**config.mk**
```make
export PLATFORM = asap7
export DESIGN_NAME = stopwatch_datapath
export DESIGN_NICKNAME = d
export VERILOG_FILES = /design/src/rtl/stopwatch_pkg.sv /design/src/rtl/tick_counter.sv /design/src/rtl/stopwatch_datapath.sv
export SDC_FILE = /design/constraint.sdc
export NUM_CORES = 1
export LEC_CHECK = 0
export BUFFER_PORTS_ARGS = -buffer_cell BUFx2_ASAP7_75t_R
export CORE_MARGIN = 0.5
export CORE_UTILIZATION = 40
export CORNER = TC
export DETAILED_ROUTE_END_ITERATION = 16
export GPL_TIMING_DRIVEN = 0
export PLACE_DENSITY = 0.71
export SLEW_MARGIN = 5
export SYNTH_ARGS = -nofsm -noshare
export SYNTH_HDL_FRONTEND = slang
export SYNTH_HIERARCHICAL = 1
export SYNTH_MINIMUM_KEEP_SIZE = 0
export SYNTH_SLANG_ARGS = --single-unit
```
**constraint.sdc**
```tcl
# times in ps, capacitances in fF
create_clock -name clk -period 710 [get_ports clk]
set_clock_uncertainty 5 [all_clocks]
set_input_delay 71 -clock clk [delete_from_list [all_inputs] [get_ports clk]]
set_output_delay 71 -clock clk [all_outputs]
set_load 1 [all_outputs]
```
**src/rtl/stopwatch_pkg.sv**
```systemverilog
// Shared constants and types for the stopwatch datapath.
// Moduli and widths of the centisecond/second/minute digit groups, plus the
// packed time record used for the live count and the lap snapshot.
package stopwatch_pkg;

    localparam int unsigned MSEC_MOD = 100;
    localparam int unsigned SEC_MOD  = 60;
    localparam int unsigned MIN_MOD  = 60;

    localparam int unsigned MSEC_W = 7;
    localparam int unsigned SEC_W  = 6;
    localparam int unsigned MIN_W  = 6;
    localparam int unsigned HOUR_W = 5;

    // One full time value, most significant group first.
    typedef struct packed {
        logic [HOUR_W-1:0] hour;
        logic [MIN_W-1:0]  min;
        logic [SEC_W-1:0]  sec;
        logic [MSEC_W-1:0] msec;
    } sw_time_t;

    localparam sw_time_t TIME_ZERO = '0;

endpackage

```
**src/rtl/tick_counter.sv**
```systemverilog
// Modulo-MOD counter stage of the time cascade.
// Advances by one on i_tick, wraps from MOD-1 to 0 and signals the wrap on
// o_carry in the same cycle so the next stage advances on the same edge.
// i_clear forces the count to 0 and takes priority over i_tick.
module tick_counter #(
    parameter int unsigned MOD   = 10,
    parameter int unsigned WIDTH = 4
) (
    input  logic             clk,
    input  logic             reset,
    input  logic             i_tick,
    input  logic             i_clear,
    output logic [WIDTH-1:0] o_count,
    output logic             o_carry
);

    localparam logic [WIDTH-1:0] LAST = WIDTH'(MOD - 1);

    logic [WIDTH-1:0] count_q;
    logic [WIDTH-1:0] count_d;
    logic             at_last;

    assign at_last = (count_q == LAST);

    // Next count: clear, wrap at MOD-1, or increment on tick.
    always_comb begin
        count_d = count_q;
        if (i_clear) begin
            count_d = '0;
        end else if (i_tick) begin
            count_d = at_last ? '0 : count_q + WIDTH'(1);
        end
    end

    // Count register with synchronous reset.
    always_ff @(posedge clk) begin
        if (reset) begin
            count_q <= '0;
        end else begin
            count_q <= count_d;
        end
    end

    assign o_count = count_q;
    assign o_carry = i_tick & at_last;

endmodule

```
**src/rtl/stopwatch_datapath.sv**
```systemverilog
// Stopwatch time-keeping datapath.
// A local prescaler divides clk down to a 1/100 s tick while i_run is held and
// i_clear is low; the tick drives a four-stage cascade of tick_counter
// instances (centiseconds, seconds, minutes, hours). A paused prescaler keeps
// its partial progress, so resuming loses no time.
// Optional feature: define STOPWATCH_LAP_EN to enable the lap freeze, where
// i_lap toggles between showing the live count and a snapshot taken on entry.
// Without it, i_lap is ignored and the outputs always show the live count.
module stopwatch_datapath
    import stopwatch_pkg::*;
#(
    parameter int unsigned TICK_DIV = 1_000_000,
    parameter int unsigned HOUR_MAX = 24
) (
    input  logic              clk,
    input  logic              reset,
    input  logic              i_run,
    input  logic              i_clear,
    input  logic              i_lap,
    output logic [MSEC_W-1:0] o_msec,
    output logic [SEC_W-1:0]  o_sec,
    output logic [MIN_W-1:0]  o_min,
    output logic [HOUR_W-1:0] o_hour,
    output logic              o_tick
);

    localparam int unsigned    PRESC_W   = (TICK_DIV > 1) ? $clog2(TICK_DIV) : 1;
    localparam logic [PRESC_W-1:0] PRESC_MAX = PRESC_W'(TICK_DIV - 1);

    logic [PRESC_W-1:0] presc_q;
    logic [PRESC_W-1:0] presc_d;
    logic               tick;
    logic               tick_q;

    logic               msec_carry;
    logic               sec_carry;
    logic               min_carry;
    logic               unused_hour_carry;

    sw_time_t           live;
    sw_time_t           shown;

    // Prescaler: advance only while running and not clearing; a pause holds
    // the partial tick. Clear wins over run.
    always_comb begin
        presc_d = presc_q;
        tick    = 1'b0;
        if (i_clear) begin
            presc_d = '0;
        end else if (i_run) begin
            if (presc_q == PRESC_MAX) begin
                presc_d = '0;
                tick    = 1'b1;
            end else begin
                presc_d = presc_q + PRESC_W'(1);
            end
        end
    end

    // Prescaler and tick-pulse registers; o_tick is registered so it lines
    // up with the count update and has no path from the inputs.
    always_ff @(posedge clk) begin
        if (reset) begin
            presc_q <= '0;
            tick_q  <= 1'b0;
        end else begin
            presc_q <= presc_d;
            tick_q  <= tick;
        end
    end

    tick_counter #(
        .MOD   (MSEC_MOD),
        .WIDTH (MSEC_W)
    ) u_msec (
        .clk     (clk),
        .reset   (reset),
        .i_tick  (tick),
        .i_clear (i_clear),
        .o_count (live.msec),
        .o_carry (msec_carry)
    );

    tick_counter #(
        .MOD   (SEC_MOD),
        .WIDTH (SEC_W)
    ) u_sec (
        .clk     (clk),
        .reset   (reset),
        .i_tick  (msec_carry),
        .i_clear (i_clear),
        .o_count (live.sec),
        .o_carry (sec_carry)
    );

    tick_counter #(
        .MOD   (MIN_MOD),
        .WIDTH (MIN_W)
    ) u_min (
        .clk     (clk),
        .reset   (reset),
        .i_tick  (sec_carry),
        .i_clear (i_clear),
        .o_count (live.min),
        .o_carry (min_carry)
    );

    // The hour wrap is the full-day rollover; nothing downstream needs it.
    tick_counter #(
        .MOD   (HOUR_MAX),
        .WIDTH (HOUR_W)
    ) u_hour (
        .clk     (clk),
        .reset   (reset),
        .i_tick  (min_carry),
        .i_clear (i_clear),
        .o_count (live.hour),
        .o_carry (unused_hour_carry)
    );

`ifdef STOPWATCH_LAP_EN
    logic     lap_q;
    logic     lap_d;
    sw_time_t snap_q;
    sw_time_t snap_d;

    // Lap toggle: entering lap captures the pre-edge live count; clear drops
    // both the flag and the snapshot and overrides a coincident i_lap.
    always_comb begin
        lap_d  = lap_q;
        snap_d = snap_q;
        if (i_clear) begin
            lap_d  = 1'b0;
            snap_d = TIME_ZERO;
        end else if (i_lap) begin
            lap_d = ~lap_q;
            if (!lap_q) begin
                snap_d = live;
            end
        end
    end

    // Lap flag and snapshot registers.
    always_ff @(posedge clk) begin
        if (reset) begin
            lap_q  <= 1'b0;
            snap_q <= TIME_ZERO;
        end else begin
            lap_q  <= lap_d;
            snap_q <= snap_d;
        end
    end

    assign shown = lap_q ? snap_q : live;
`else
    logic unused_lap;

    assign unused_lap = i_lap;
    assign shown      = live;
`endif

    // All output sources are registers; the lap select is a register too.
    assign o_msec = shown.msec;
    assign o_sec  = shown.sec;
    assign o_min  = shown.min;
    assign o_hour = shown.hour;
    assign o_tick = tick_q;

endmodule
```
**asap7_excerpts/config.mk**
```make
# From asap7/config.mk (excerpt)
# A value set with ?= is a default, which the design's own settings replace.
export DONT_USE_CELLS          = *x1p*_ASAP7* *xp*_ASAP7*
export DONT_USE_CELLS          += SDF* ICG*
export MIN_ROUTING_LAYER       ?= M2
export MIN_CLK_ROUTING_LAYER   ?= M4
export MAX_ROUTING_LAYER       ?= M7
```
**asap7_excerpts/tech.lef**
```lef
# From asap7/lef/asap7_tech_1x_201209.lef (excerpt)
LAYER M1
  TYPE ROUTING ;
  DIRECTION VERTICAL ;
  PITCH 0.036 ;
  WIDTH 0.018 ;
END M1
LAYER M2
  TYPE ROUTING ;
  DIRECTION HORIZONTAL ;
  WIDTH 0.018 ;
  PITCH 0.045 0.036 ;
END M2
LAYER M3
  TYPE ROUTING ;
  DIRECTION VERTICAL ;
  PITCH 0.036 ;
  WIDTH 0.018 ;
END M3
LAYER M4
  TYPE ROUTING ;
  DIRECTION HORIZONTAL ;
  PITCH 0.048 ;
  WIDTH 0.024 ;
END M4
LAYER M5
  TYPE ROUTING ;
  DIRECTION VERTICAL ;
  PITCH 0.048 ;
  WIDTH 0.024 ;
END M5
LAYER M6
  TYPE ROUTING ;
  DIRECTION HORIZONTAL ;
  PITCH 0.064 ;
  WIDTH 0.032 ;
END M6
LAYER M7
  TYPE ROUTING ;
  DIRECTION VERTICAL ;
  PITCH 0.064 ;
  WIDTH 0.032 ;
  TYPE ROUTING ;
  DIRECTION VERTICAL ;
END M7
# From asap7/lef/asap7sc7p5t_28_R_1x_220121a.lef (excerpt)
SITE asap7sc7p5t
  CLASS CORE ;
  SIZE 0.054 BY 0.270 ;
END asap7sc7p5t
```
**asap7_excerpts/setRC.tcl**
```tcl
# From asap7/setRC.tcl (excerpt)
# kohm/um and fF/um, for estimates until the routed wires are extracted.
set_layer_rc -layer M2 -resistance 4.62311E-02 -capacitance 1.84542E-01
set_layer_rc -layer M3 -resistance 3.63251E-02 -capacitance 1.53955E-01
set_layer_rc -layer M4 -resistance 2.03083E-02 -capacitance 1.89434E-01
set_layer_rc -layer M5 -resistance 1.93005E-02 -capacitance 1.71593E-01
set_layer_rc -layer M6 -resistance 1.18619E-02 -capacitance 1.76146E-01
set_layer_rc -layer M7 -resistance 1.25311E-02 -capacitance 1.47030E-01
set_wire_rc -signal -resistance 3.23151E-02 -capacitance 1.73323E-01
set_wire_rc -clock -resistance 5.13971E-02 -capacitance 1.44549E-01
```
**asap7_excerpts/cells.lib**
```liberty
/* Parts of the Liberty data used for synthesis and timing (excerpt, values as in the source). It
   holds, for a selection of cell families, the type with the most instances after synthesis (run
   1). It also covers part of the worst setup path after synthesis (run 1). Some of that path's arcs
   have their delay table, with only the index points near the path's slews and loads. The other
   tables are samples, cut to their first index points. Units and nominal conditions, the same in
   each file, are given once. Everything else is left out. */
/* asap7/lib/NLDM/asap7sc7p5t_INVBUF_RVT_TT_nldm_220122.lib.gz */
library (asap7sc7p5t_INVBUF_RVT_TT_nldm_211120) {
  delay_model : table_lookup;
  capacitive_load_unit (1,ff);
  leakage_power_unit : "1pW";
  time_unit : "1ps";
  voltage_unit : "1V";
  input_threshold_pct_fall : 50;
  input_threshold_pct_rise : 50;
  nom_temperature : 25;
  nom_voltage : 0.7;
  output_threshold_pct_fall : 50;
  output_threshold_pct_rise : 50;
  slew_lower_threshold_pct_fall : 10;
  slew_lower_threshold_pct_rise : 10;
  slew_upper_threshold_pct_fall : 90;
  slew_upper_threshold_pct_rise : 90;
  operating_conditions (PVT_0P7V_25C) {
    process : 1;
    temperature : 25;
    voltage : 0.7;
  }
  lu_table_template (delay_template_7x7_x1) {
    variable_1 : input_net_transition;
    variable_2 : total_output_net_capacitance;
  }
  cell (INVx1_ASAP7_75t_R) {
    area : 0.04374;
    leakage_power () {
      value : 51.1588;
    }
    pin (Y) {
      direction : output;
      function : "!A";
      max_capacitance : 46.08;
    }
    pin (A) {
      direction : input;
      capacitance : 0.619928;
    }
  }
  cell (INVx2_ASAP7_75t_R) {
    area : 0.05832;
    pin (Y) {
      direction : output;
      function : "!A";
      max_capacitance : 92.16;
      timing () {
        related_pin : "A";
        timing_sense : negative_unate;
        timing_type : combinational;
        cell_rise (delay_template_7x7_x1) {
          index_1 ("10, 20, 40");
          index_2 ("2.88, 5.76, 11.52");
          values ( \
            "11.1874, 16.9408, 28.3718", \
            "14.8192, 20.7805, 32.1129", \
            "20.0835, 27.8112, 39.6002" \
          );
        }
      }
    }
    pin (A) {
      direction : input;
      capacitance : 1.19281;
    }
  }
}
/* asap7/lib/NLDM/asap7sc7p5t_OA_RVT_TT_nldm_211120.lib.gz */
library (asap7sc7p5t_OA_RVT_TT_nldm_211120) {
  lu_table_template (delay_template_7x7_x1) {
    variable_1 : input_net_transition;
    variable_2 : total_output_net_capacitance;
  }
  cell (OA21x2_ASAP7_75t_R) {
    area : 0.10206;
    leakage_power () {
      value : 177.822;
    }
    pin (Y) {
      direction : output;
      function : "(A1 * B) + (A2 * B)";
      max_capacitance : 92.16;
      timing () {
        related_pin : "A1";
        timing_sense : positive_unate;
        timing_type : combinational;
        cell_rise (delay_template_7x7_x1) {
          index_1 ("10, 20, 40");
          index_2 ("1.44, 2.88");
          values ( \
            "22.5516, 26.2269", \
            "25.8528, 29.4723", \
            "31.4207, 35.1185" \
          );
        }
      }
    }
    pin (A1) {
      direction : input;
      capacitance : 0.554684;
    }
    pin (A2) {
      direction : input;
      capacitance : 0.584891;
    }
    pin (B) {
      direction : input;
      capacitance : 0.572654;
    }
  }
}
/* asap7/lib/NLDM/asap7sc7p5t_SEQ_RVT_TT_nldm_220123.lib */
library (asap7sc7p5t_SEQ_RVT_TT_nldm_220123) {
  power_lut_template (passive_power_template_7x1) {
    variable_1 : input_transition_time;
  }
  cell (DFFHQNx1_ASAP7_75t_R) {
    area : 0.2916;
    leakage_power () {
      value : 229.737;
    }
    pin (QN) {
      direction : output;
      function : "IQN";
      max_capacitance : 46.08;
    }
    pin (CLK) {
      direction : input;
      capacitance : 0.474736;
      internal_power () {
        when : "(!D * !QN)";
        fall_power (passive_power_template_7x1) {
          index_1 ("5, 10, 20");
          values ( \
            "0.573837, 0.570405, 0.564506" \
          );
        }
      }
    }
    pin (D) {
      direction : input;
      capacitance : 0.558822;
    }
    ff (IQN,IQNN) {
      clocked_on : "CLK";
      next_state : "!D";
    }
  }
}
/* asap7/lib/NLDM/asap7sc7p5t_SIMPLE_RVT_TT_nldm_211120.lib.gz */
library (asap7sc7p5t_SIMPLE_RVT_TT_nldm_211120) {
  lu_table_template (delay_template_7x7_x1) {
    variable_1 : input_net_transition;
    variable_2 : total_output_net_capacitance;
  }
  cell (AND3x1_ASAP7_75t_R) {
    area : 0.08748;
    leakage_power () {
      value : 100.76;
    }
    pin (Y) {
      direction : output;
      function : "(A * B * C)";
      max_capacitance : 46.08;
    }
    pin (A) {
      direction : input;
      capacitance : 0.589755;
    }
    pin (B) {
      direction : input;
      capacitance : 0.553015;
    }
    pin (C) {
      direction : input;
      capacitance : 0.55229;
    }
  }
  cell (AND5x1_ASAP7_75t_R) {
    area : 0.11664;
    pin (Y) {
      direction : output;
      function : "(A * B * C * D * E)";
      max_capacitance : 368.64;
      timing () {
        related_pin : "A";
        timing_sense : positive_unate;
        timing_type : combinational;
        cell_rise (delay_template_7x7_x1) {
          index_1 ("5, 10, 20");
          index_2 ("5.76, 11.52, 23.04");
          values ( \
            "55.064, 78.5962, 124.265", \
            "56.1739, 79.6921, 125.401", \
            "58.4816, 82.0331, 127.709" \
          );
        }
      }
    }
    pin (A) {
      direction : input;
      capacitance : 0.515454;
    }
    pin (B) {
      direction : input;
      capacitance : 0.467662;
    }
    pin (C) {
      direction : input;
      capacitance : 0.466734;
    }
    pin (D) {
      direction : input;
      capacitance : 0.468173;
    }
    pin (E) {
      direction : input;
      capacitance : 0.505024;
    }
  }
  cell (NAND2x1_ASAP7_75t_R) {
    area : 0.08748;
    pin (Y) {
      direction : output;
      function : "(!A) + (!B)";
      max_capacitance : 46.08;
      timing () {
        related_pin : "A";
        timing_sense : negative_unate;
        timing_type : combinational;
        cell_fall (delay_template_7x7_x1) {
          index_1 ("40, 80");
          index_2 ("0.72, 1.44, 2.88");
          values ( \
            "13.2224, 16.3091, 21.5071", \
            "16.2852, 20.5129, 27.1652" \
          );
        }
      }
    }
    pin (A) {
      direction : input;
      capacitance : 0.990183;
    }
    pin (B) {
      direction : input;
      capacitance : 0.990331;
    }
  }
  cell (NOR2x1_ASAP7_75t_R) {
    area : 0.08748;
    pin (Y) {
      direction : output;
      function : "(!A * !B)";
      max_capacitance : 46.08;
      timing () {
        related_pin : "B";
        timing_sense : negative_unate;
        timing_type : combinational;
        cell_rise (delay_template_7x7_x1) {
          index_1 ("10, 20, 40, 80");
          index_2 ("1.44, 2.88, 5.76");
          values ( \
            "12.7294, 18.3724, 29.6078", \
            "15.8252, 21.623, 32.8967", \
            "20.4139, 27.8606, 39.4473", \
            "26.358, 36.3008, 51.8688" \
          );
        }
      }
    }
    pin (A) {
      direction : input;
      capacitance : 1.00136;
    }
    pin (B) {
      direction : input;
      capacitance : 1.01718;
    }
  }
  cell (OR2x2_ASAP7_75t_R) {
    area : 0.08748;
    pin (Y) {
      direction : output;
      function : "(A) + (B)";
      max_capacitance : 92.16;
      timing () {
        related_pin : "A";
        timing_sense : positive_unate;
        timing_type : combinational;
        cell_fall (delay_template_7x7_x1) {
          index_1 ("20, 40");
          index_2 ("1.44, 2.88, 5.76");
          values ( \
            "27.2694, 30.695, 36.3814", \
            "31.9169, 35.3714, 41.1203" \
          );
        }
      }
    }
    pin (A) {
      direction : input;
      capacitance : 0.506717;
    }
    pin (B) {
      direction : input;
      capacitance : 0.520764;
    }
  }
}
```
## After elaboration in Yosys (flattened, before gate mapping)

Cells that the tools add are included.

- Reductions and logical operators: 1
- Multiplexer cells: 8
- Shift operators: 0
- Div/mod/pow operators: 0
- Equal/unequal tests: 5
- Multipliers: 0
- $add $sub $neg: 5
- Bitwise gates (word level): 3
- $lt $le $gt $ge: 0

Operators with widths:

| operator | count |
|---|---|
| $add 20x1->20 const B | 1 |
| $eq 20x20->1 const B | 1 |
| $mux 20 | 1 |
| $add 6x1->6 const B | 2 |
| $eq 6x6->1 const B | 2 |
| $mux 6 | 2 |
| $add 7x1->7 const B | 1 |
| $eq 7x7->1 const B | 1 |
| $mux 7 | 1 |
| $add 5x1->5 const B | 1 |
| $eq 5x5->1 const B | 1 |
| $mux 5 | 1 |
| $and 1x1->1 | 3 |
| $mux 1 | 3 |
| $reduce_or 2->1 | 1 |

- Bits in read-only memories: 0
- Bits in latches: 0
- Memories: 0
- Bits of input ports: 5
- Bits in registers: 45
- Output and inout bits: 25
- Word-level logic and storage cells: 28
- Memory bits (writable): 0

## Depth between registers and ports, before layout

Gate-level depths: netlist (run 1).

- Depth after elaboration: 7
- Depth in mapped cells: 19
- Depth with buffers taken out: 19

## By module

Netlist (run 1), hierarchy kept.

By module, submodules not included:

| module | area each (um2) | seq. area each (um2) | times used | cells each |
|---|---|---|---|---|
| stopwatch_datapath | 14.988 | 6.124 | 1 | 110 |
| tick_counter (u_min ...) | 4.549 | 1.750 | 2 | 39 |
| tick_counter (u_msec) | 4.986 | 2.041 | 1 | 41 |
| tick_counter (u_hour) | 4.141 | 1.458 | 1 | 30 |

## Worst setup path before layout (run 1)

OpenSTA, ideal clock, no wires.

- Kind: register to register
- From: register presc_q[12]
- To: register u_hour.count_q[3] (netlist: u_hour/o_count[3])
- Data required time: 687.1 ps
- Arrival: 606.1 ps
- Clock period less this slack: 629.0 ps
- Setup time: 17.9 ps
- Path slack: 81.0 ps
- Cell stages (with the launch flop): 19
- Buffers on the path: 0
- Cells stage by stage: DFFHQNx1 NAND2x1 OR5x1 OR5x1 OR2x2 NOR2x1 INVx1 OR4x1 NOR2x1 INVx2 OR4x2 OR4x2 INVx2 INVx2 OR4x2 OR4x2 INVx2 AND5x1 OA21x2

- Longest elaborated chain between the ends: 7

Ends and longest elaborated chain:

| item | RTL line | text |
|---|---|---|
| start, declared | stopwatch_datapath.sv:30 | `logic [PRESC_W-1:0] presc_q;` |
| start signal, assigned | stopwatch_datapath.sv:67 | `presc_q <= presc_d;` |
| $eq 20x20->1 | stopwatch_datapath.sv:51 | `if (presc_q == PRESC_MAX) begin` |
| $mux 1 | stopwatch_datapath.sv:51 |  |
| $mux 1 | stopwatch_datapath.sv:50 | `end else if (i_run) begin` |
| $mux 1 | stopwatch_datapath.sv:48 | `if (i_clear) begin` |
| net tick | stopwatch_datapath.sv:32 | `logic tick;` |
| $and 1x1->1 | tick_counter.sv:45 | `assign o_carry = i_tick & at_last;` |
| net msec_carry | stopwatch_datapath.sv:35 | `logic msec_carry;` |
| $and 1x1->1 | tick_counter.sv:45 |  |
| net sec_carry | stopwatch_datapath.sv:36 | `logic sec_carry;` |
| $and 1x1->1 | tick_counter.sv:45 |  |
| net min_carry | stopwatch_datapath.sv:37 | `logic min_carry;` |
| end signal, assigned | tick_counter.sv:40 | `count_q <= count_d;` |
| end, declared | tick_counter.sv:19 | `logic [WIDTH-1:0] count_q;` |

The timed path passes the listed nets, and every way through them passes these cells.
A chain may end at the register's enable or synchronous reset.

## Worst setup path in the final report (run 1)

Ends and elaborated chain as after synthesis.

## Use of the excerpt's cells after synthesis (run 1)

Instances and area:

| cell | count | area of all instances (um2) |
|---|---|---|
| DFFHQNx1 | 45 | 13.122 |
| INVx1 | 30 | 1.312 |
| AND3x1 | 28 | 2.449 |
| OA21x2 | 17 | 1.735 |
| NAND2x1 | 12 | 1.050 |
| NOR2x1 | 12 | 1.050 |
| OR2x2 | 6 | 0.525 |
| INVx2 | 4 | 0.233 |
| AND5x1 | 2 | 0.233 |
| types not in the excerpt (24) | 103 | 11.504 |
| all cells | 259 | 33.213 |

## Worst setup path after synthesis (run 1), arc by arc

OpenSTA, ideal clock, no wires.

- Kind: register to register
- Launch clock arrival: 0.0 ps

Arcs:

| cell | timing arc | edges | input transition (ps) | load (fF) | arc delay (ps) | arrival at the output (ps) |
|---|---|---|---|---|---|---|
| DFFHQNx1 | CLK->QN | rise->rise | 0.0 | 4.15 | 63.8 | 63.8 |
| NAND2x1 | A->Y | rise->fall | 47.5 | 0.51 | 12.8 | 76.6 |
| OR5x1 | E->Y | fall->fall | 13.5 | 0.47 | 45.6 | 122.2 |
| OR5x1 | C->Y | fall->fall | 14.3 | 1.60 | 50.4 | 172.6 |
| OR2x2 | A->Y | fall->fall | 22.8 | 2.25 | 29.8 | 202.4 |
| NOR2x1 | B->Y | fall->rise | 14.0 | 2.31 | 17.4 | 219.9 |
| INVx1 | A->Y | rise->fall | 25.2 | 3.36 | 21.6 | 241.5 |
| OR4x1 | A->Y | fall->fall | 27.1 | 1.60 | 41.7 | 283.2 |
| NOR2x1 | B->Y | fall->rise | 20.4 | 2.89 | 21.8 | 305.0 |
| INVx2 | A->Y | rise->fall | 30.7 | 1.74 | 12.1 | 317.0 |
| OR4x2 | A->Y | fall->fall | 12.9 | 3.54 | 48.5 | 365.5 |
| OR4x2 | D->Y | fall->fall | 24.9 | 1.19 | 48.4 | 413.9 |
| INVx2 | A->Y | fall->rise | 16.2 | 2.89 | 13.5 | 427.3 |
| INVx2 | A->Y | rise->fall | 16.3 | 1.74 | 9.4 | 436.7 |
| OR4x2 | A->Y | fall->fall | 9.8 | 3.54 | 47.8 | 484.5 |
| OR4x2 | D->Y | fall->fall | 24.9 | 1.19 | 48.4 | 532.9 |
| INVx2 | A->Y | fall->rise | 16.2 | 3.34 | 14.4 | 547.3 |
| AND5x1 | A->Y | rise->rise | 18.1 | 0.55 | 36.7 | 584.0 |
| OA21x2 | A1->Y | rise->rise | 15.3 | 0.56 | 22.1 | 606.1 |

- Arrival: 606.1 ps
- Data required time: 687.1 ps
- Path slack: 81.0 ps

==> results of run 1 <==
flip-flops by register name (all words and copies together), names as in the netlist:
signal and count:
u_msec/o_count 7, u_sec/o_count 6, u_min/o_count 6, o_tick 1
u_hour/o_count 5, presc_q 20
cell type report:
class	count	area [sq um]
Buffer	7	0.656
Clock buffer	8	0.583
Fill cell	411	42.7
Inverter	36	1.78
Multi-Input combinational cell	170	17.5
Sequential cell	45	13.1
Tap cell	66	1.92
Timing Repair Buffer	28	2.04
worst max-delay path by stage:
stage | from | to | depth (start not counted) | slack [ps]
after floorplan | presc_q[12] | u_hour/o_count[3] | 18 | 81
after global placement | presc_q[12] | u_hour/o_count[3] | 19 | 53
after detailed placement | presc_q[12] | u_hour/o_count[3] | 19 | 50
after CTS | presc_q[12] | u_hour/o_count[3] | 19 | 43
after global routing | presc_q[12] | u_hour/o_count[3] | 19 | 23
final | presc_q[12] | u_hour/o_count[3] | 19 | 40
power groups by stage:
stage               combinational [mW]  sequential (mW)  clock (mW)
global route                   0.00372           0.0745      0.0365
detailed placement             0.00354           0.0780           0
floorplan                      0.00237           0.0780           0
CTS                            0.00355           0.0745      0.0351
global placement               0.00353           0.0780           0
finish                         0.00353           0.0746      0.0340
through the flow:
step                cell area, sq um  utilization, %  setup slack, ps  hold WS (ps)
global route                    37.6            46.9             22.6          28.0
detailed placement              37.1            46.1             50.1          62.0
floorplan                       33.1               -             81.0          59.8
CTS                             37.6            46.9             43.4          29.3
global placement                37.1            46.1             53.3          61.6
finish                          37.6            46.9             40.5          31.0
layer usage:
| layer | vias to the layer above | share of wire (%) |
|---|---|---|
| M4 | 20 | 6.9 |
| M2 | 1202 | 42 |
| M5 | 0 | 2.8 |
| M7 | - | 0 |
| M1 | 973 | - |
| M3 | 91 | 47 |
| M6 | 0 | 0 |
worst max-delay path: cells and delay by family (launching register included):
family                 cells  cell delay (ps)
and+or+nand+nor           11              429
buffers and inverters      6              102
AOI/OAI and AO/OA          2               52
DFF                        1               78
==> metrics.yaml, run 1 <==
global_route:
  grt_max_degree: 13
  grt_util_m2_pct: 14.6
  grt_use_m3_pct: 11.3
  top_usage_layer: "M2"
  grt_overflow: 0
  grt_pass1_vias: 2063
  grt_pass1_wl_um: 822
  m4_usage_pct: 1.71
  track_usage_pct: 6.12
cells_and_area:
  mostFrequentLayoutCell: "DFFHQNx1"
  final_cell_mix: "DFFHQNx1 (45), BUFx2 (41), INVx1 (30)"
  finalNonFillerCells: 360
  final_layout_size_suffix_gt1_share_pct: 37.1
  area_growth_pct: 13.7
  diodes: 0
  fin_nets: 298
synthesis:
  synth_nets: 263
  synth_area_per_cell_sq_um: 0.128
  syn_area_sq_um: 33.1
  yosysWarnings: 36
  netlist_instances: 258
routing:
  routedWlPerCell_um: 1.37
  drt_iter0_drc: 50
  viasPerCell: 6.35
  postRouteAntennaNets: 0
  via_count: 2286
  drc: 0
  wl_m4_um: 34
  routed_wl_um: 493
  wirelength_m2_um: 209
  first_pass_iters: 4
  wl_m3_um: 234
worst_setup_path:
  reg2reg_depth: 19
  r2r_end: "u_hour/o_count[3]"
  endpoint_kind: "register"
  r2r_slack_ps: 40
  cp.required_ps: 759
  path_cells: "NAND2x1 > OR5x1 > OR5x1 > OR2x2 > NOR2x1 > INVx1 > OR4x1 > NOR2x1 > INVx2 > OR4x2 > OR4x2 > INVx2 > INVx2 > OR4x2 > OR4x2 > INVx2 > INVx1 > OA31x2 > OA21x2"
  max_stage_delay_ps: 78
  cp-start-kind: "register"
  reg2reg_from: "presc_q[12]"
  worstSetupPathType: "register to register"
  cp_slowest_cell: "DFFHQNx1"
  arrival_ps: 718
  crit_fanout: 6
clock_tree:
  clock-sinks: 45
  clk_latency_ps: 54
  cts_hold_buffers: 0
  post_cts_resized: 0
  h-tree-depth: 2
  clk_pin_slew_ps: 39
  postCtsSetupBuffers: 0
  cts.path.max_buffers: 2
  root_buffer: "BUFx2"
  cts-buffers-inserted: 5
  cts_tree: "built"
pwr:
  pwr-share-seq_pct: 66.5
  p_leak_nw: 35.8
  irDropWorstVdd_uv: 785
  p_sw_share_pct: 22.4
  total_power_mw: 0.112
  combPwrFrac_pct: 3.2
  power_density_nw_per_um2: 2980
  p_int_mw: 0.0869
  clkPwrFrac_pct: 30.3
  p_sw_mw: 0.0251
run_status:
  run_status: "finished, final reports clean"
floorplanning:
  start_util_pct: 41.2
  die_x_um: 10.1
  core_region_area_sq_um: 80.4
  pin_count: 30
  die_area_sq_um: 102
  fp.dieH_um: 10.1
  rows: 33
hold_path:
  worstHoldStart: "reset"
  holdCritPathClass: "primary input to register"
  holdPathStages: 2
  worstHoldEndpoint: "o_tick"
placed_design:
  portBuffers: 28
  gp_congestion: 0.544
  numPlacedInstances: 352
  dp_hpwl_um: 369
sta:
  max_slew_margin_pct: 80.6
  period_share_pct: 94.3
  worst_pin_slew_ps: 62.0
  fmax_mhz: 1490
  fin_crit_ps: 670
  hold_viol_final: 0
  setup_viol: 0
  rsz0062_at_grt: "false"
  slew_viol_final: 0
  tns_ps: 0
flow_run:
  maxCapViolations: 0
(Power assumes the default switching activity.)
==> run 2, diff against run 1 <==
Settings changed: MAX_ROUTING_LAYER set to M5.
Clock period 710 ps to 630 ps, I/O delays scaled along.
==> metrics.yaml, run 2 (same netlist as run 1, synthesis figures left out) <==
worst_setup_path:
  reg2reg_from: "presc_q[12]"
  crit_start: "presc_q[12]"
  crit_fanout: 6  # unchanged
  cp.required_ps: 668  # -91 ps
  worstSetupPathType: "register to register"
  arrival_ps: 651  # -67 ps
  endpoint_kind: "register"
  cp-start-kind: "register"
global_route:
  grt_overflow: 0  # unchanged
  track_usage_pct: 8.04  # +1.9 points
  grt_max_degree: 13  # unchanged
  grt_pass1_vias: 2092  # +1.4%
  grt_pass1_wl_um: 831  # +1.1%
floorplanning:
  fp.dieH_um: 10.1  # unchanged
  start_util_pct: 41.2  # unchanged
  core_region_area_sq_um: 80.4  # unchanged
  pin_count: 30  # unchanged
  die_area_sq_um: 102  # unchanged
  die_x_um: 10.1  # unchanged
  rows: 33  # unchanged
placed_design:
  portBuffers: 28  # unchanged
  dp_slack_ps: -30.0  # -80.1 ps
  gp_congestion: 0.545  # +0.28%
  dp_hpwl_um: 369  # unchanged
  place_area_sq_um: 37.1  # unchanged
routing:
  via_count: 2348  # +2.7%
  postRouteAntennaNets: 0  # unchanged
  first_pass_iters: 4  # unchanged
  routed_wl_um: 501  # +1.6%
  drt_iter0_drc: 30  # -40%
  drc: 0  # unchanged
  viasPerCell: 6.29  # -0.87%
  routedWlPerCell_um: 1.34  # -1.9%
pwr:
  p_int_mw: 0.0980  # +13%
  pwr-share-seq_pct: 66.4  # about the same
  irDropWorstVdd_uv: 893  # +14%
  p_sw_mw: 0.0285  # +13%
  clkPwrFrac_pct: 30.4  # about the same
  combPwrFrac_pct: 3.2  # about the same
  power_density_nw_per_um2: 3250  # +9.2%
  p_leak_nw: 38.8  # +8.3%
  p_sw_share_pct: 22.5  # +0.091 points
clock_tree:
  h-tree-depth: 2  # unchanged
  cts.path.max_buffers: 2  # unchanged
  cts-buffers-inserted: 5  # unchanged
  clk_pin_slew_ps: 40  # about the same
  clock-sinks: 45  # unchanged
  cts_hold_buffers: 0  # unchanged
  root_buffer: "BUFx2"
  clk_latency_ps: 55  # about the same
  cts_tree: "built"
cells_and_area:
  fin_nets: 311  # +4.4%
  area_growth_pct: 17.5
  mostFrequentLayoutCell: "DFFHQNx1"
  fin_area_sq_um: 38.9  # +3.3%
  fillers: 413  # +0.49%
  utilization_pct: 48.4  # +1.6 points
  final_cell_mix: "DFFHQNx1 (45), BUFx2 (41), INVx1 (28), AND3x1 (28), OA21x2 (17)"
  top_register: "presc_q"
  final_layout_size_suffix_gt1_share_pct: 40.7  # +3.6 points
  largest_register_ffs: 20  # unchanged
  diodes: 0  # unchanged
sta:
  worst_pin_slew_ps: 61.8  # -0.292 ps
  hold_viol_final: 0  # unchanged
  fmax_mhz: 1630  # +9.1%
  rsz0062_at_grt: "false"
  setup_slack_ps: 16.6  # -23.9 ps
  slew_viol_final: 0  # unchanged
  period_share_pct: 97.4  # +3.1 points
  holdWs_ps: 22.8  # -8.19 ps
  setup_viol: 0  # unchanged
  fin_crit_ps: 613  # -56.1 ps
  max_slew_margin_pct: 80.7  # +0.091 points
run_status:
  run_status: "finished, final reports clean"
hold_path:
  holdCritPathClass: "primary input to register"
  worstHoldStart: "reset"
flow_run:
  maxCapViolations: 0  # unchanged
run 2: cell types whose count changed in the layout (fill, tap and decap cells not counted), sizes merged:
cell / previous run / this run
BUF: 43 / 56
run 2: worst paths after layout:
path,end,cells after the start,slack [ps]
worst max-delay path,u_hour/o_count[3],18,17
worst min-delay path,o_tick,2,23
worst max register to register,u_hour/o_count[3],18,17
worst min register to register,presc_q[18],2,60
run 2: metrics by stage:
| step | cells | total power [mW] | TNS (ps) |
|---|---|---|---|
| floorplan | 258 | 0.0906 | 0 |
| global placement | 352 | 0.0919 | -120 |
| detailed placement | 352 | 0.0919 | -134 |
| CTS | 365 | 0.128 | 0 |
| global route | 373 | 0.129 | 0 |
| finish | 373 | 0.126 | 0 |
run 2: final cells by class:
class                      instances  area (sq um)  share of cell area, %
buffer                             7         0.656                   1.69
tap                               66          1.92                   4.95
clock buffer                       8         0.583                   1.50
sequential                        45          13.1                   33.7
timing repair buffer              41          3.18                   8.17
multi-input combinational        170          17.6                   45.2
inverter                          36          1.84                   4.72
run 2: power by group through the flow:
stage / sequential [mW] / combinational [mW] / clock [mW]
finish: 0.0840 / 0.00401 / 0.0385
global route: 0.0840 / 0.00423 / 0.0411
CTS: 0.0840 / 0.00403 / 0.0395
detailed placement: 0.0879 / 0.00398 / 0
global placement: 0.0879 / 0.00398 / 0
floorplan: 0.0879 / 0.00267 / 0
run 2: worst max-delay path: stages (launching register included):
cell,delay [ps]
DFFHQNx1,68
NAND2x1,12
OR5x1,46
OR5x1,53
OR2x2,32
NOR2x2,16
INVx3,11
OR4x1,43
NOR2x1,24
INVx2,13
OR4x2,43
OR4x2,42
INVx2,11
INVx2,9
OR4x2,51
OR4x2,46
INVx3,15
AND5x1,37
OA21x2,23
run 2: layer usage:
| metal | global-route usage [%] | share of wire, % | vias up | wire length (um) |
|---|---|---|---|---|
| M7 | - | 0 | - | 0 |
| M6 | - | 0 | 0 | 0 |
| M5 | 2.57 | 3.0 | 0 | 15 |
| M4 | 1.71 | 6.8 | 21 | 34 |
| M3 | 11.4 | 47 | 101 | 237 |
| M2 | 14.7 | 43 | 1227 | 213 |
| M1 | - | - | 999 | - |
run 2: timing repair:
action / CTS / global route
setup endpoints to repair: 5 / 5
pin swaps: 2 / 7
resized for setup: 3 / 2
setup buffers: 5 / 8
==> run 3, diff against run 2 <==
Settings changed: SETUP_SLACK_MARGIN set to 50.0.
Clock period 630 ps to 792 ps, I/O delays scaled along.
==> metrics.yaml, run 3 (same netlist as run 1, synthesis figures left out) <==
run_status:
  run_status: "finished, final reports clean"
pwr:
  power_density_nw_per_um2: 2670  # -18%
  pwr-share-seq_pct: 66.4  # about the same
  irDropWorstVdd_uv: 707  # -21%
  p_sw_mw: 0.0227  # -20%
  clkPwrFrac_pct: 30.4  # about the same
  combPwrFrac_pct: 3.1  # about the same
  p_leak_nw: 35.8  # -7.6%
  p_int_mw: 0.0779  # -20%
  p_sw_share_pct: 22.5  # about the same
placed_design:
  portBuffers: 28  # unchanged
  gp_congestion: 0.545  # unchanged
  dp_hpwl_um: 369  # unchanged
  place_area_sq_um: 37.1  # unchanged
  numPlacedInstances: 352  # unchanged
routing:
  postRouteAntennaNets: 0  # unchanged
  routedWlPerCell_um: 1.37  # +2.0%
  first_pass_iters: 4  # unchanged
  drc: 0  # unchanged
  drt_iter0_drc: 33  # +10%
  via_count: 2294  # -2.3%
  routed_wl_um: 493  # -1.6%
  viasPerCell: 6.37  # +1.2%
cells_and_area:
  fin_area_sq_um: 37.6  # -3.2%
  fillers: 411  # -0.48%
  mostFrequentLayoutCell: "DFFHQNx1"
  final_cell_mix: "DFFHQNx1 (45), BUFx2 (41), INVx1 (30)"
  top_register: "presc_q"
  finalNonFillerCells: 360  # -3.5%
  diodes: 0  # unchanged
  utilization_pct: 46.9  # -1.6 points
  area_growth_pct: 13.7
  final_layout_size_suffix_gt1_share_pct: 37.1  # -3.6 points
  largest_register_ffs: 20  # unchanged
  fin_nets: 298  # -4.2%
global_route:
  grt_overflow: 0  # unchanged
  grt_pass1_wl_um: 820  # -1.3%
  grt_max_degree: 13  # unchanged
  grt_pass1_vias: 2069  # -1.1%
  track_usage_pct: 7.93  # -0.11 points
clock_tree:
  cts_tree: "built"
  cts.path.max_buffers: 2  # unchanged
  root_buffer: "BUFx2"
  clk_latency_ps: 55  # about the same
  cts_hold_buffers: 0  # unchanged
  h-tree-depth: 2  # unchanged
  cts-buffers-inserted: 5  # unchanged
  postCtsSetupBuffers: 0  # -5
  clk_pin_slew_ps: 40  # about the same
  clock-sinks: 45  # unchanged
  post_cts_resized: 0  # -3
floorplanning:
  die_x_um: 10.1  # unchanged
  pin_count: 30  # unchanged
  core_region_area_sq_um: 80.4  # unchanged
  fp.dieH_um: 10.1  # unchanged
  start_util_pct: 41.2  # unchanged
  rows: 33  # unchanged
  die_area_sq_um: 102  # unchanged
sta:
  fmax_mhz: 1490  # -8.6%
  slew_viol_final: 0  # unchanged
  worst_pin_slew_ps: 62.4  # +0.602 ps
  fin_crit_ps: 671  # +57.8 ps
  period_share_pct: 84.8  # -13 points
  hold_viol_final: 0  # unchanged
  holdWs_ps: 39.1  # +16.4 ps
  setup_viol: 0  # unchanged
  tns_ps: 0  # unchanged
  rsz0062_at_grt: "false"
  max_slew_margin_pct: 80.5  # -0.19 points
flow_run:
  maxCapViolations: 0  # unchanged
worst_setup_path:
  cp-start-kind: "register"
  crit_fanout: 6  # unchanged
  r2r_slack_ps: 121  # +104 ps
  endpoint_kind: "register"
  worstSetupPathType: "register to register"
  arrival_ps: 720  # +69 ps
  cp.required_ps: 841  # +173 ps
hold_path:
  holdCritPathClass: "primary input to register"
run 3: changes by cell type in the layout (fill, tap and decap cells not counted), sizes merged:
| cell | delta |
|---|---|
| BUF | -13 |
run 3: worst paths after layout:
| kind | startpoint | end | cells after the start |
|---|---|---|---|
| setup reg to reg | presc_q[12] | u_hour/o_count[3] | 19 |
| hold reg to reg | presc_q[18] | presc_q[18] | 2 |
| hold / removal | reset | o_tick | 2 |
| setup / recovery | presc_q[12] | u_hour/o_count[3] | 19 |
run 3: layout make-up:
type	count	area (sq um)	share of cell area [%]
plain buffers	7	0.656	1.74
clock buffers	8	0.583	1.55
inverters	36	1.78	4.73
multi-input cells	170	17.5	46.6
flip-flops and latches	45	13.1	34.9
well taps	66	1.92	5.11
repair buffers	28	2.04	5.42
run 3: per-layer routing:
metal / global-route usage (%) / wire length (um) / up-vias
M7: - / 0 / -
M5: 2.57 / 15 / 0
M3: 11.2 / 232 / 86
M1: - / - / 973
M4: 1.71 / 29 / 21
M6: - / 0 / 0
M2: 14.5 / 216 / 1214
run 3: worst max-delay path, stage by stage, from the launching register on:
cell and delay (ps):
DFFHQNx1 78, NAND2x1 14, OR5x1 46, OR5x1 53
OR2x2 31, NOR2x1 19, INVx1 25, OR4x1 45
NOR2x1 24, INVx2 13, OR4x2 50, OR4x2 49
INVx2 14, INVx2 11, OR4x2 50, OR4x2 49
INVx2 16, INVx1 23, OA31x2 28, OA21x2 24
run 3: metrics by stage:
step	total power, mW	setup WS (ps)
2_1_floorplan	0.0721	163
3_3_place_gp	0.0731	135
3_5_place_dp	0.0731	132
4_1_cts	0.101	125
5_1_grt	0.103	105
6_report	0.101	121
run 3: power by group through the flow:
stage	Combinational, mW	Clock [mW]	Sequential (mW)
floorplan	0.00213	0	0.0699
global placement	0.00317	0	0.0700
detailed placement	0.00317	0	0.0700
CTS	0.00319	0.0315	0.0668
global route	0.00334	0.0327	0.0668
finish	0.00317	0.0306	0.0668
